File: src/rtl/gpio_regs_pkg.sv
// Shared constants and types for the AXI-Lite GPIO register block:
// register offsets, ID value, response codes and channel FSM states.
package gpio_regs_pkg;

  localparam logic [4:0] OFF_ID       = 5'h00;
  localparam logic [4:0] OFF_SCRATCH  = 5'h04;
  localparam logic [4:0] OFF_LED      = 5'h08;
  localparam logic [4:0] OFF_INPUT    = 5'h0C;
  localparam logic [4:0] OFF_BTN_EDGE = 5'h10;

  // Word indices as seen on addr[4:2]
  localparam logic [2:0] IDX_ID       = OFF_ID[4:2];
  localparam logic [2:0] IDX_SCRATCH  = OFF_SCRATCH[4:2];
  localparam logic [2:0] IDX_LED      = OFF_LED[4:2];
  localparam logic [2:0] IDX_INPUT    = OFF_INPUT[4:2];
  localparam logic [2:0] IDX_BTN_EDGE = OFF_BTN_EDGE[4:2];

  localparam logic [31:0] GPIO_ID = 32'h4750_494F;

  localparam logic [1:0] RESP_OKAY   = 2'b00;
  localparam logic [1:0] RESP_SLVERR = 2'b10;

  typedef enum logic {W_IDLE, W_RESP} w_state_t;
  typedef enum logic {R_IDLE, R_DATA} r_state_t;

  function automatic logic [31:0] apply_strb(input logic [31:0] old_v,
                                             input logic [31:0] new_v,
                                             input logic [3:0]  strb);
    logic [31:0] res;
    for (int b = 0; b < 4; b++) begin
      res[8*b +: 8] = strb[b] ? new_v[8*b +: 8] : old_v[8*b +: 8];
    end
    return res;
  endfunction

endpackage

File: src/rtl/AXIL_IF.sv
// AXI-Lite bus bundle with 32-bit data; Master drives requests, Slave answers.
interface AXIL_IF #(
  parameter int ADDR_WIDTH = 32
);
  logic [ADDR_WIDTH-1:0] awaddr;
  logic                  awvalid;
  logic                  awready;
  logic [31:0]           wdata;
  logic [3:0]            wstrb;
  logic                  wvalid;
  logic                  wready;
  logic [1:0]            bresp;
  logic                  bvalid;
  logic                  bready;
  logic [ADDR_WIDTH-1:0] araddr;
  logic                  arvalid;
  logic                  arready;
  logic [31:0]           rdata;
  logic [1:0]            rresp;
  logic                  rvalid;
  logic                  rready;

  modport Master (
    output awaddr, awvalid, wdata, wstrb, wvalid, bready, araddr, arvalid, rready,
    input  awready, wready, bresp, bvalid, arready, rdata, rresp, rvalid
  );

  modport Slave (
    input  awaddr, awvalid, wdata, wstrb, wvalid, bready, araddr, arvalid, rready,
    output awready, wready, bresp, bvalid, arready, rdata, rresp, rvalid
  );
endinterface

File: src/rtl/gpio_debounce.sv
// One push button: 2-FF synchronizer followed by a stability counter.
// The counter runs while the synced input disagrees with the output; any return to agreement clears it.
module gpio_debounce #(
  parameter int DEBOUNCE_CYCLES = 1250000
) (
  input  logic clk,
  input  logic reset_n,
  input  logic btn,
  output logic btn_db
);

  localparam int CW = (DEBOUNCE_CYCLES > 1) ? $clog2(DEBOUNCE_CYCLES) : 1;
  localparam logic [CW-1:0] CNT_LAST = CW'(DEBOUNCE_CYCLES - 1);

  logic          btn_meta;
  logic          btn_sync;
  logic [CW-1:0] cnt;

  always_ff @(posedge clk) begin
    if (!reset_n) begin
      btn_meta <= 1'b0;
      btn_sync <= 1'b0;
      btn_db   <= 1'b0;
      cnt      <= '0;
    end else begin
      btn_meta <= btn;
      btn_sync <= btn_meta;
      if (btn_sync == btn_db) begin
        cnt <= '0;
      end else if (cnt == CNT_LAST) begin
        btn_db <= btn_sync;
      end else begin
        cnt <= cnt + 1'b1;
      end
    end
  end

endmodule

File: src/rtl/axil_gpio_regs.sv
// AXI-Lite register slave for board GPIO: ID, scratch, LED drive, switch/button
// inputs and sticky button rising-edge flags.
//
// state  | meaning
// W_IDLE | collecting AW and W (either order); write applied when both are in
// W_RESP | bvalid high, waiting for bready
// R_IDLE | arready high, waiting for AR
// R_DATA | rvalid high with registered rdata/rresp, waiting for rready
module axil_gpio_regs
  import gpio_regs_pkg::*;
#(
  parameter int ADDR_WIDTH      = 32,
  parameter int DEBOUNCE_CYCLES = 1250000
) (
  input  logic        clk,
  input  logic        reset_n,
  AXIL_IF.Slave       axil_if,
  input  logic [3:0]  sw,
  input  logic [3:0]  btn,
  output logic [11:0] led_rgb,
  output logic [3:0]  led
);

  w_state_t    w_state;
  r_state_t    r_state;
  logic        rdy_en;
  logic        aw_got, w_got;
  logic [2:0]  aw_idx_q;
  logic [31:0] wdata_q;
  logic [3:0]  wstrb_q;
  logic [1:0]  bresp_q;
  logic [31:0] rdata_q;
  logic [1:0]  rresp_q;

  logic [31:0] scratch;
  logic [15:0] led_reg;
  logic [3:0]  btn_edge;
  logic [3:0]  sw_meta, sw_sync;
  logic [3:0]  btn_db, btn_db_q;

  logic        aw_hs, w_hs, ar_hs, wr_fire;
  logic [2:0]  wr_idx;
  logic [31:0] wr_data;
  logic [3:0]  wr_strb;
  logic [15:0] led_wr;
  logic [3:0]  edge_set, edge_clr;
  logic [31:0] rd_data;
  logic [1:0]  rd_resp;
  logic        addr_unused;

  for (genvar i = 0; i < 4; i++) begin : g_btn
    gpio_debounce #(.DEBOUNCE_CYCLES(DEBOUNCE_CYCLES)) u_debounce (
      .clk     (clk),
      .reset_n (reset_n),
      .btn     (btn[i]),
      .btn_db  (btn_db[i])
    );
  end

  // rdy_en keeps the readies low through reset and the edge that releases it
  assign axil_if.awready = rdy_en && (w_state == W_IDLE) && !aw_got;
  assign axil_if.wready  = rdy_en && (w_state == W_IDLE) && !w_got;
  assign axil_if.bvalid  = (w_state == W_RESP);
  assign axil_if.bresp   = bresp_q;
  assign axil_if.arready = rdy_en && (r_state == R_IDLE);
  assign axil_if.rvalid  = (r_state == R_DATA);
  assign axil_if.rdata   = rdata_q;
  assign axil_if.rresp   = rresp_q;

  assign led_rgb = led_reg[11:0];
  assign led     = led_reg[15:12];

  assign addr_unused = ^{axil_if.awaddr[ADDR_WIDTH-1:5], axil_if.awaddr[1:0],
                         axil_if.araddr[ADDR_WIDTH-1:5], axil_if.araddr[1:0]};

  assign aw_hs   = axil_if.awvalid && axil_if.awready;
  assign w_hs    = axil_if.wvalid  && axil_if.wready;
  assign ar_hs   = axil_if.arvalid && axil_if.arready;
  assign wr_idx  = aw_hs ? axil_if.awaddr[4:2] : aw_idx_q;
  assign wr_data = w_hs  ? axil_if.wdata : wdata_q;
  assign wr_strb = w_hs  ? axil_if.wstrb : wstrb_q;
  assign wr_fire = (w_state == W_IDLE) && (aw_got || aw_hs) && (w_got || w_hs);

  assign led_wr = {wr_strb[1] ? wr_data[15:8] : led_reg[15:8],
                   wr_strb[0] ? wr_data[7:0]  : led_reg[7:0]};

  // A new edge wins over a clear landing in the same cycle
  assign edge_set = btn_db & ~btn_db_q;
  assign edge_clr = (wr_fire && (wr_idx == IDX_BTN_EDGE) && wr_strb[0]) ? wr_data[3:0] : 4'b0;

  always_comb begin
    rd_data = '0;
    rd_resp = RESP_OKAY;
    case (axil_if.araddr[4:2])
      IDX_ID:       rd_data = GPIO_ID;
      IDX_SCRATCH:  rd_data = scratch;
      IDX_LED:      rd_data = {16'b0, led_reg};
      IDX_INPUT:    rd_data = {24'b0, btn_db, sw_sync};
      IDX_BTN_EDGE: rd_data = {28'b0, btn_edge};
      default:      rd_resp = RESP_SLVERR;
    endcase
  end

  always_ff @(posedge clk) begin
    if (!reset_n) begin
      rdy_en   <= 1'b0;
      w_state  <= W_IDLE;
      r_state  <= R_IDLE;
      aw_got   <= 1'b0;
      w_got    <= 1'b0;
      aw_idx_q <= '0;
      wdata_q  <= '0;
      wstrb_q  <= '0;
      bresp_q  <= RESP_OKAY;
      rdata_q  <= '0;
      rresp_q  <= RESP_OKAY;
      scratch  <= '0;
      led_reg  <= '0;
      btn_edge <= '0;
      btn_db_q <= '0;
      sw_meta  <= '0;
      sw_sync  <= '0;
    end else begin
      rdy_en   <= 1'b1;
      sw_meta  <= sw;
      sw_sync  <= sw_meta;
      btn_db_q <= btn_db;
      btn_edge <= (btn_edge & ~edge_clr) | edge_set;

      if (w_state == W_IDLE) begin
        if (wr_fire) begin
          w_state <= W_RESP;
          aw_got  <= 1'b0;
          w_got   <= 1'b0;
          bresp_q <= (wr_idx <= IDX_BTN_EDGE) ? RESP_OKAY : RESP_SLVERR;
          if (wr_idx == IDX_SCRATCH) scratch <= apply_strb(scratch, wr_data, wr_strb);
          if (wr_idx == IDX_LED)     led_reg <= led_wr;
        end else begin
          if (aw_hs) begin
            aw_got   <= 1'b1;
            aw_idx_q <= axil_if.awaddr[4:2];
          end
          if (w_hs) begin
            w_got   <= 1'b1;
            wdata_q <= axil_if.wdata;
            wstrb_q <= axil_if.wstrb;
          end
        end
      end else if (axil_if.bready) begin
        w_state <= W_IDLE;
      end

      if (r_state == R_IDLE) begin
        if (ar_hs) begin
          rdata_q <= rd_data;
          rresp_q <= rd_resp;
          r_state <= R_DATA;
        end
      end else if (axil_if.rready) begin
        r_state <= R_IDLE;
      end
    end
  end

endmodule

File: src/flat_wrapper.sv
// flat-port wrapper written by rule: the top's interface ports become plain ports
module axil_gpio_regs_flat import gpio_regs_pkg::*;
#(
  parameter int ADDR_WIDTH      = 32,
  parameter int DEBOUNCE_CYCLES = 1250000
)
  (clk, reset_n, sw, btn, led_rgb, led, axil_if_awaddr, axil_if_awvalid, axil_if_wdata, axil_if_wstrb, axil_if_wvalid, axil_if_bready, axil_if_araddr, axil_if_arvalid, axil_if_rready, axil_if_awready, axil_if_wready, axil_if_bresp, axil_if_bvalid, axil_if_arready, axil_if_rdata, axil_if_rresp, axil_if_rvalid);
  AXIL_IF #(.ADDR_WIDTH(ADDR_WIDTH)) axil_if_i ();
  input  logic clk;
  input  logic reset_n;
  input  logic [3:0] sw;
  input  logic [3:0] btn;
  output logic [11:0] led_rgb;
  output logic [3:0] led;
  input wire logic [$bits(axil_if_i.awaddr)-1:0] axil_if_awaddr;
  input wire logic [$bits(axil_if_i.awvalid)-1:0] axil_if_awvalid;
  input wire logic [$bits(axil_if_i.wdata)-1:0] axil_if_wdata;
  input wire logic [$bits(axil_if_i.wstrb)-1:0] axil_if_wstrb;
  input wire logic [$bits(axil_if_i.wvalid)-1:0] axil_if_wvalid;
  input wire logic [$bits(axil_if_i.bready)-1:0] axil_if_bready;
  input wire logic [$bits(axil_if_i.araddr)-1:0] axil_if_araddr;
  input wire logic [$bits(axil_if_i.arvalid)-1:0] axil_if_arvalid;
  input wire logic [$bits(axil_if_i.rready)-1:0] axil_if_rready;
  output wire logic [$bits(axil_if_i.awready)-1:0] axil_if_awready;
  output wire logic [$bits(axil_if_i.wready)-1:0] axil_if_wready;
  output wire logic [$bits(axil_if_i.bresp)-1:0] axil_if_bresp;
  output wire logic [$bits(axil_if_i.bvalid)-1:0] axil_if_bvalid;
  output wire logic [$bits(axil_if_i.arready)-1:0] axil_if_arready;
  output wire logic [$bits(axil_if_i.rdata)-1:0] axil_if_rdata;
  output wire logic [$bits(axil_if_i.rresp)-1:0] axil_if_rresp;
  output wire logic [$bits(axil_if_i.rvalid)-1:0] axil_if_rvalid;
  assign axil_if_i.awaddr = axil_if_awaddr;
  assign axil_if_i.awvalid = axil_if_awvalid;
  assign axil_if_i.wdata = axil_if_wdata;
  assign axil_if_i.wstrb = axil_if_wstrb;
  assign axil_if_i.wvalid = axil_if_wvalid;
  assign axil_if_i.bready = axil_if_bready;
  assign axil_if_i.araddr = axil_if_araddr;
  assign axil_if_i.arvalid = axil_if_arvalid;
  assign axil_if_i.rready = axil_if_rready;
  assign axil_if_awready = axil_if_i.awready;
  assign axil_if_wready = axil_if_i.wready;
  assign axil_if_bresp = axil_if_i.bresp;
  assign axil_if_bvalid = axil_if_i.bvalid;
  assign axil_if_arready = axil_if_i.arready;
  assign axil_if_rdata = axil_if_i.rdata;
  assign axil_if_rresp = axil_if_i.rresp;
  assign axil_if_rvalid = axil_if_i.rvalid;
  axil_gpio_regs #(.ADDR_WIDTH(ADDR_WIDTH), .DEBOUNCE_CYCLES(DEBOUNCE_CYCLES)) u_core (.clk(clk), .reset_n(reset_n), .axil_if(axil_if_i), .sw(sw), .btn(btn), .led_rgb(led_rgb), .led(led));
endmodule
File: config.mk
export PLATFORM = ihp-sg13g2
export DESIGN_NAME = axil_gpio_regs_flat
export DESIGN_NICKNAME = d
export VERILOG_FILES = /design/src/rtl/gpio_regs_pkg.sv /design/src/rtl/AXIL_IF.sv /design/src/rtl/gpio_debounce.sv /design/src/rtl/axil_gpio_regs.sv /design/src/flat_wrapper.sv
export SDC_FILE = /design/constraint.sdc
export NUM_CORES = 1
export LEC_CHECK = 0
export BUFFER_PORTS_ARGS = -buffer_cell sg13g2_buf_1
export CAP_MARGIN = 20
export CORE_MARGIN = 18
export CORE_UTILIZATION = 53
export CTS_BUF_LIST = sg13g2_buf_2
export DETAILED_ROUTE_END_ITERATION = 8
export GPL_TIMING_DRIVEN = 0
export PLACE_DENSITY = 0.87
export SLEW_MARGIN = 0
export SYNTH_ARGS = -nofsm -noshare
export SYNTH_HDL_FRONTEND = slang
export SYNTH_SLANG_ARGS = --single-unit
File: constraint.sdc
create_clock -name clk -period 1.3 [get_ports clk]
set_input_delay 0.195 -clock clk [delete_from_list [all_inputs] [get_ports clk]]
set_output_delay 0.195 -clock clk [all_outputs]
set_load 0.02 [all_outputs]
Word level (Yosys, flattened, before mapping)
Index checks and enable logic that the tools add are counted.

word-level totals
  register bits = 240
  bits of input ports = 115
  output and inout bits = 57
  logic and storage cells = 126

operators by class
  $add $sub $neg = 4
  $lt $le $gt $ge = 1
  equality and inequality tests = 15
  muxes and demuxes = 18
  bitwise logic cells = 13
  reduce and logical (&&, ||, !) cells = 38

operator list
  operator                                              count
  one-hot mux 32 bit (5 select lines)                   1
  adder 21 x 1 -> 21 bit (second input constant)        4
  equality test 21 bit (second input constant)          4
  2-to-1 mux 32 bit                                     1
  AND reduction 4 bit                                   6
  AND reduction 2 bit                                   9
  logical AND 1 bit                                     11
  2-to-1 mux 1 bit                                      11
  equality test 3 x 2 -> 1 bit (second input constant)  3
  bitwise AND 4 bit                                     2
  2-to-1 mux 4 bit                                      2
  inverter 1 bit                                        8
  inverter 4 bit                                        2
  OR reduction 2 bit                                    4
  equality test 3 x 1 -> 1 bit (second input constant)  2
  equality test 3 bit (second input constant)           2
  OR reduction 5 bit                                    1
  equality test 1 bit                                   4
  2-to-1 mux 2 bit                                      2
  bitwise OR 4 bit                                      1
  nonzero test 2 bit                                    2
  <= comparator 3 bit (second input constant)           1
  zero test 3 bit                                       1
  2-to-1 mux 3 bit                                      1
  2 further kinds                                       4

Depth between registers and ports, before layout
Gate-level depths: netlist of run 1.

  word-level depth = 13
  mapped depth = 9

Modules after synthesis
A second synthesis of run 1 with hierarchy kept.

second synthesis, totals
  cells, all modules = 1269
  area, all modules = 22425.3 sq um

modules (own cells, without submodules)
  module                                          instances  cells each  area each (sq um)  sequential area each (sq um)
  axil_gpio_regs                                  1          692         12838.0            6956.4
  gpio_debounce (u_core.g_btn[0].u_debounce ...)  3          147         2422.2             1175.7
  gpio_debounce (u_core.g_btn[3].u_debounce)      1          136         2320.6             1175.7

Least setup slack after synthesis of run 1
No wires, ideal clock.

  path kind = flip-flop to flip-flop
  from = register u_core.w_state, in the netlist u_core.axil_if.bvalid
  to = register u_core.led_reg[6]
  library setup time = 0.122 ns
  arrival time = 1.191 ns
  data required time = 1.178 ns
  path slack = -0.013 ns
  cell stages (with the launch flop) = 9
  path buffers = 3
  clock period less this slack = 1.313 ns
  path through = dfrbpq_1 buf_4 nand2b_2 buf_4 o21ai_1 a221oi_1 and2_1 buf_4 mux2_1

between the ends
  cells in the longest elaborated chain, start to end = 8
  elaborated cells on any way between the ends = 15
  those cells by class = eq/ne: 1; mux: 3; bitwise: 1; reduce/logical: 10

ends and longest elaborated chain
  what                                                         RTL line               source
  start: declaration                                           axil_gpio_regs.sv:24   w_state_t w_state;
  start signal: assignment                                     axil_gpio_regs.sv:107  w_state <= W_IDLE;
  start signal: assignment                                     axil_gpio_regs.sv:132  w_state <= W_RESP;
  start signal: assignment                                     axil_gpio_regs.sv:150  w_state <= W_IDLE;
  inverter 1 bit (no line) *                                   --
  branches (longest 7 deep; another with AND reduction 4 bit)  --
  end signal: assignment                                       axil_gpio_regs.sv:137  if (wr_idx == IDX_LED) led_reg <= led_wr;
  end: declaration                                             axil_gpio_regs.sv:36   logic [15:0] led_reg;

Every way passes the cells marked *.
A chain may end at the register's enable or synchronous reset.

Worst setup path after layout of run 1
  from = register u_core.rdy_en
  to = register u_core.led_reg[6]

between the ends
  cells in the longest elaborated chain, start to end = 7
  elaborated cells on any way between the ends = 14
  those cells by class = eq/ne: 1; mux: 3; reduce/logical: 10

ends and longest elaborated chain
  what                                                         RTL line                                    source
  start: declaration                                           axil_gpio_regs.sv:26                        logic rdy_en;
  start signal: assignment                                     axil_gpio_regs.sv:106                       rdy_en <= 1'b0;
  start signal: assignment                                     axil_gpio_regs.sv:124                       rdy_en <= 1'b1;
  logical AND 1 bit *                                          axil_gpio_regs.sv:61, axil_gpio_regs.sv:62
  branches (longest 6 deep; another with AND reduction 4 bit)  --

Marked as above.

==> impl_metrics.json, run 1 <==
{
  "status": "finished, violations left",
  "failed_checks": "setup timing",
  "timing.critical_path.slowest_stage_cell": "dfrbpq_2",
  "worst_r2r_endpoint": "u_core.led_reg[6]$_SDFFE_PN0P_",
  "yosys_warnings": 1,
  "p_per_area_nw_per_um2": 519.8,
  "max_clock_freq_mhz": 670.2,
  "layout_setup_ws_ns": -0.1921,
  "io_pins": 172,
  "via_count": 10470,
  "timing.critical_path.mode_cell": "buf_8",
  "wl_metal4_um": 4005,
  "synth_cell_type_count": 36,
  "die-width_um": 236.7,
  "worst_r2r_path_depth": 9,
  "rsz_0062_raised_after_global_routing": "yes",
  "sequential_cell_area_um2": 11690,
  "slew_headroom_pct": 87.36,
  "syn_inst": 1181,
  "diodes": 0,
  "route.layer.metal2.wl_um": 25100,
  "crit_path_end": "u_core.led_reg[6]$_SDFFE_PN0P_",
  "cts.root.buffer_cell": "buf_2",
  "power_leakage_nw": 946.2,
  "timing.critical_path.required_ns": 1.64,
  "dr.max_layer_used": "Metal5",
  "finalHoldViolCount": 0,
  "global_route_wire_length_before_repair_um": 70550,
  "worst_setup_path_start_kind": "flop",
  "cts.sinks": 238,
  "max_fanout_violation_count": 0,
  "global_route_usage_over_all_layers_pct": 10.85,
  "hpwlAfterDp_um": 33890,
  "fin_crit_sh_pct": 114.8,
  "rr_startpoint": "u_core.rdy_en$_DFF_P_",
  "reg2reg_slack_ns": -0.19,
  "final_clock_skew_ns": 0.03224,
  "synth.cell_area_um2": 21360,
  "cp_data_arrival_time_ns": 1.83,
  "grt_antenna_before_repair": 0,
  "areaGrowthSynthToFinish_pct": 26.98,
  "crit_fanout": 8,
  "route.detailed.vias_per_inst": 5.899,
  "wirelength_um": 48890,
  "drt_iter0_markers": 784,
  "num_tap_cells": 0,
  "routed-wl-metal3_um": 19740,
  "clock_tree_from_tritoncts": "built",
  "cts_inserted_buffers": 65,
  "largest-register": "u_core.g_btn.u_debounce.cnt",
  "area_of_combinational_cells_with_multiple_inputs_um2": 8722,
  "dieHeight_um": 236.7,
  "ctsHtreeMaxLevel": 3,
  "yosysSeqAreaShare_pct": 54.59,
  "crit_start": "u_core.rdy_en$_DFF_P_",
  "grt_overflow_total": 0,
  "highest_cell_delay_on_the_worst_timing_path_ns": 0.24,
  "worstPathCellList": "buf_8 -> buf_8 -> nor2b_2 -> nand3_1 -> a221oi_1 -> buf_1 -> and2_1 -> buf_8 -> mux2_1",
  "drv_cap": 0,
  "setup_violations": 104,
  "number_of_buffers_on_the_longest_clock_path": 3,
  "syn-mean-instance-area_um2": 18.08,
  "routedWlPerCell_um": 27.54,
  "synth_seq_cells": 238,
  "port-buffer-count": 106,
  "path_depth": 9,
  "criticalPathCategory": "flop to flop",
  "cts.reportedPaths.clkPinSlew_ns": 0.06,
  "cpLargestDelayFamily": "buffers and inverters",
  "largest_register_ff_count": 84,
  "first_global_vias": 10052,
  "critical_path_buf_inv_count": 4,
  "routability_congestion_estimate": 0.5081,
  "finish.net_count": 1865,
  "fillers": 1708,
  "pin_count_of_the_biggest_net_entering_global_routing": 9,
  "vdd_ir_drop_max_uv": 10920,
  "floorplan.die_area_um2": 56050,
  "start_util_pct": 54.28,
  "worst-slew-pin-transition_ns": 0.3169,
  "rows": 52,
  "coreArea_um2": 39340,
  "timing.hold.worst.class": "input pin to flop",
  "maxSlewViolCount": 0,
  "firstDrtPassIters": 5,
  "clock_latency_ns": 0.47,
  "end_kind": "flop",
  "fraction_of_layout_instances_using_a_drive_strength_above_1_pct": 12.23,
  "whs_path_depth": 4,
  "period_minus_slack_ns": 1.492,
  "setup_total_negative_slack_ns": -12.17,
  "ant_nets": 0,
  "pre_cts_ws_ns": -0.5555,
  "route.detailed.drc": 0
}
[layer usage]
metal,GRT usage (%),vias up
Metal2,28.01,4817
Metal5,0,-
Metal1,-,5110
Metal3,15.89,537
Metal4,0.8311,6
[cell usage in the layout, fill, tap and decap left out, types with 3 or more instances in the layout]
master,Yosys,routed
a21oi_1,50,44
xnor2_1,25,25
buf_4,14,11
nor4_1,8,5
nor3_2,1,7
a21o_1,5,4
nand2_1,60,58
nor2b_1,22,17
nand2b_1,38,38
inv_1,48,74
and2_2,0,3
buf_2,18,99
and2_1,101,98
nand3_1,26,26
nor2_1,129,121
a22oi_1,27,27
or4_1,3,3
xor2_1,49,49
nor2_2,1,9
tiehi,1,238
nand4_1,28,28
nor4_2,3,6
buf_16,0,7
nor3_1,15,9
buf_1,60,232
and3_1,8,7
mux2_1,77,76
nand3b_1,23,23
a21oi_2,3,9
dfrbpq_1,238,223
buf_8,3,38
dfrbpq_2,0,15
nor2b_2,0,5
dlygate4sd3_1,0,37
o21ai_1,52,52
or3_1,4,4
and4_1,3,3
a221oi_1,34,34
[Yosys cell counts]
cell type	instances	area share [%]
or3_1	4	0.24
a221oi_1	34	2.3
nand2b_2	2	0.14
nand3_1	26	1.1
a21o_1	5	0.30
a21oi_1	50	2.1
or4_1	3	0.20
o21ai_1	52	2.2
buf_2	18	0.76
nand4_1	28	1.4
nor3_2	1	0.076
and3_1	8	0.48
buf_4	14	0.95
nand2_1	60	2.0
nor2_2	1	0.051
xor2_1	49	3.3
mux2_1	77	6.5
a22oi_1	27	1.4
nand3b_1	23	1.4
and2_1	101	4.3
buf_1	60	2.0
tielo	1	0.034
inv_1	48	1.2
nor3_1	15	0.64
tiehi	1	0.034
nor2b_1	22	0.93
a21oi_2	3	0.20
nor2_1	129	4.4
and4_1	3	0.20
buf_8	3	0.33
nand2b_1	38	1.6
nor4_1	8	0.41
or2_1	1	0.042
nor4_2	3	0.31
dfrbpq_1	238	55
xnor2_1	25	1.7
[worst reg2reg max path, stage by stage (launching register included)]
cell and delay [ns]:
dfrbpq_2 0.24, buf_8 0.10, buf_8 0.06, nor2b_2 0.12, nand3_1 0.12, a221oi_1 0.23, buf_1 0.12, and2_1 0.11
buf_8 0.10, mux2_1 0.17
[stage by stage]
stage	util [%]	total power, W	cell area [um2]	hold slack (ns)	std cells
floorplan	-	0.01071	23090	0.2272	1419
finish	68.93	0.01410	27120	0.05936	1775
global placement	60.65	0.01091	23860	0.2515	1525
detailed placement	61.69	0.01098	24270	0.2528	1581
CTS	66.65	0.01384	26220	0.00007014	1731
global route	68.93	0.01444	27120	0.01444	1775
[kinds of logic (layout without fill, tap and decap cells)]
group                  Yosys count  in the layout  share of synthesized area, %
buffers and inverters          143            499                         5.310
AND/OR/NAND/NOR                476            476                         19.94
multiplexers                    77             77                         6.542
AO/OA/AOI/OAI                  171            171                         8.517
other                            2            240                       0.06797
XOR/XNOR                        74             74                         5.030
flip-flops                     238            238                         54.59
[cell type report]
type / instances / area share (%)
buffer: 84 / 3.526
clock buffer: 65 / 2.174
clock inverter: 27 / 0.5486
inverter: 48 / 0.9634
multi-input combinational: 798 / 32.16
sequential: 238 / 43.09
tie: 240 / 6.423
timing repair buffer: 275 / 11.11
[report_power, final]
part	internal (W)	switching, W
Sequential	0.00998	0.0000457
Clock	0.00104	0.00188
Combinational	0.000546	0.000604
[repair_timing]
action | 4_1_cts | 5_1_grt
setup buffers | 51 | 29
resized for setup | 109 | 67
gates cloned | 0 | 0
endpoints found under the hold margin | 13 | 24
hold buffers | 13 | 24
endpoints found under the setup margin | 143 | 160
pin swaps | 35 | 38
[worst min path at each step]
stage	from	endpoint	slack [ns]
6_report	axil_if_wstrb[2]	u_core.scratch[16]$_SDFFE_PN0P_	0.06
5_1_grt	axil_if_wdata[15]	u_core.wdata_q[15]$_SDFFE_PN0P_	0.01
4_1_cts	axil_if_wdata[29]	u_core.wdata_q[29]$_SDFFE_PN0P_	0.00007
3_5_place_dp	u_core.g_btn[2].u_debounce.btn_meta$_SDFF_PN0_	u_core.g_btn[2].u_debounce.btn_sync$_SDFF_PN0_	0.25
3_3_place_gp	u_core.g_btn[0].u_debounce.btn_meta$_SDFF_PN0_	u_core.g_btn[0].u_debounce.btn_sync$_SDFF_PN0_	0.25
2_1_floorplan	reset_n	u_core.rdy_en$_DFF_P_	0.23
(Power assumes the default switching activity.)
==> run 2: changes to the inputs <==
CORE_UTILIZATION = 61   (was 53)
PLACE_DENSITY = 0.94   (was 0.87)
clock period = 1.9 ns   (was 1.3 ns; I/O delays follow)
==> run 2 against run 1 <==
The run now ends clean. Global-route usage grew 1.1 points. Sequential share of layout area grew 3.1 points. Die area shrank 11%. Final cell count is 4.7% lower. Critical endpoint is now u_core.scratch[20]$_SDFFE_PN0P_.
==> impl_metrics.json, run 2 (synthesized netlist as in run 1, its figures left out) <==
{
  "hpwlAfterDp_um": 34690,
  "wl_metal4_um": 3350,
  "end_kind": "flop",
  "pre_cts_ws_ns": -0.03638,
  "drt_iter0_markers": 722,
  "whs_path_depth": 3,
  "grt_antenna_before_repair": 0,
  "dieHeight_um": 223.1,
  "finalHoldViolCount": 0,
  "num_tap_cells": 0,
  "worstPathCellList": "nand2b_1 -> buf_1 -> nor2_1 -> buf_2 -> buf_2 -> buf_2 -> buf_2 -> buf_1 -> o21ai_1 -> a221oi_1",
  "fraction_of_layout_instances_using_a_drive_strength_above_1_pct": 6.978,
  "layout_setup_ws_ns": 0.1114,
  "firstDrtPassIters": 5,
  "route.detailed.drc": 0,
  "global_route_wire_length_before_repair_um": 68850,
  "cts_inserted_buffers": 63,
  "drv_cap": 0,
  "wirelength_um": 45140,
  "setup_total_negative_slack_ns": 0,
  "period_minus_slack_ns": 1.789,
  "criticalPathCategory": "flop to flop",
  "worst-slew-pin-transition_ns": 0.5433,
  "pin_count_of_the_biggest_net_entering_global_routing": 9,
  "p_per_area_nw_per_um2": 374.0,
  "finish.net_count": 1770,
  "cpLargestDelayFamily": "buffers and inverters",
  "via_count": 9864,
  "crit_fanout": 8,
  "io_pins": 172,
  "routed-wl-metal3_um": 18370,
  "routedWlPerCell_um": 26.69,
  "ant_nets": 0,
  "max_clock_freq_mhz": 559.1,
  "cts.reportedPaths.clkPinSlew_ns": 0.07,
  "rsz_0062_raised_after_global_routing": "no",
  "first_global_vias": 9925,
  "slew_headroom_pct": 78.33,
  "timing.critical_path.slowest_stage_cell": "dfrbpq_1",
  "timing.critical_path.mode_cell": "buf_2",
  "floorplan.die_area_um2": 49780,
  "critical_path_buf_inv_count": 6,
  "hold_ws_ns": 0.05539,
  "clock_tree_from_tritoncts": "built",
  "layout.cells.most_common_list": "dfrbpq_1, tiehi, buf_1",
  "maxSlewViolCount": 0,
  "post_route_standard_cell_area_excluding_fillers_um2": 25220,
  "coreArea_um2": 34580,
  "fin_crit_sh_pct": 94.14,
  "highest_cell_delay_on_the_worst_timing_path_ns": 0.23,
  "clock_latency_ns": 0.47,
  "cts.sinks": 238,
  "route.layer.metal2.wl_um": 23360,
  "worst_setup_path_start_kind": "flop",
  "global_route_usage_over_all_layers_pct": 11.99,
  "final_util_pct": 72.92,
  "path_depth": 10,
  "power_leakage_nw": 713.2,
  "routability_congestion_estimate": 0.5111,
  "timing.critical_path.required_ns": 2.21,
  "start_util_pct": 61.75,
  "max_fanout_violation_count": 0,
  "largest-register": "u_core.g_btn.u_debounce.cnt",
  "status": "finished clean",
  "route.detailed.vias_per_inst": 5.833,
  "number_of_buffers_on_the_longest_clock_path": 3,
  "grt_overflow_total": 0,
  "ctsHtreeMaxLevel": 3,
  "largest_register_ff_count": 84,
  "placed_cell_area_um2": 24260,
  "setup_violations": 0,
  "worst_r2r_path_depth": 10,
  "port-buffer-count": 106,
  "vdd_ir_drop_max_uv": 5098,
  "die-width_um": 223.1,
  "final_clock_skew_ns": 0.04075,
  "diodes": 0,
  "rows": 49,
  "cts.root.buffer_cell": "buf_2",
  "timing.hold.worst.class": "input pin to flop",
  "areaGrowthSynthToFinish_pct": 18.08,
  "cp_data_arrival_time_ns": 2.10
}
==> run 2: cell count changes in the layout (fill, tap and decap cells not counted), moves of 7 or more <==
cell,delta
buf_8,-35
dlygate4sd3_1,-28
buf_1,-15
dfrbpq_1,+15
dfrbpq_2,-15
buf_2,-13
nor2_1,+8
nor2_2,-8
buf_16,-7
inv_1,+7
==> run 2: where the power goes <==
part	switching, W	total (W)	internal, W
Sequential	0.0000292	0.00685	0.00682
Combinational	0.000358	0.000586	0.000227
Clock	0.00127	0.00199	0.000729
Total	0.00165	0.00943	0.00778
==> run 2: worst reg2reg max path, stage by stage, from the launching register on <==
cell and delay, ns:
dfrbpq_1 0.23, nand2b_1 0.10, buf_1 0.13, nor2_1 0.08, buf_2 0.15, buf_2 0.13, buf_2 0.15, buf_2 0.14
buf_1 0.21, o21ai_1 0.17, a221oi_1 0.16
==> run 2: metrics by stage <==
step           total power [W]  cells
6_report              0.009431   1691
5_1_grt               0.009678   1691
4_1_cts               0.009370   1690
3_5_place_dp          0.007511   1581
3_3_place_gp          0.007454   1525
2_1_floorplan         0.007324   1419
==> run 2: cell type report <==
class	instances	area, um2
sequential	238	11660
multi-input combinational	798	8549
buffer	95	874.5
clock inverter	36	201.4
timing repair buffer	171	1341
tie	240	1742
clock buffer	65	589.7
fill	1481	9366
inverter	48	261.3
==> run 2: what timing repair did <==
item	in CTS	in global routing
hold buffers	8	1
resized for setup	2	5
setup endpoints to repair	2	8
setup buffers	0	0
hold endpoints to repair	8	1
==> run 2: worst paths after layout <==
kind | slack, ns | start | to
setup / recovery | 0.11 | u_core.w_got$_SDFFE_PN0P_ | u_core.scratch[20]$_SDFFE_PN0P_
hold / removal | 0.06 | axil_if_bready | u_core.axil_if.bvalid$_SDFF_PN0_
setup reg to reg | 0.11 | u_core.w_got$_SDFFE_PN0P_ | u_core.scratch[20]$_SDFFE_PN0P_
hold reg to reg | 0.25 | u_core.g_btn[1].u_debounce.btn_meta$_SDFF_PN0_ | u_core.g_btn[1].u_debounce.btn_sync$_SDFF_PN0_
==> run 2: metal layers <==
layer | track usage (%) | part of all wire [%] | vias up
Metal2 | 30.79 | 52 | 4497
Metal1 | - | - | 4916
Metal5 | 0 | 0.12 | -
Metal3 | 17.41 | 41 | 444
Metal4 | 1.300 | 7.4 | 7
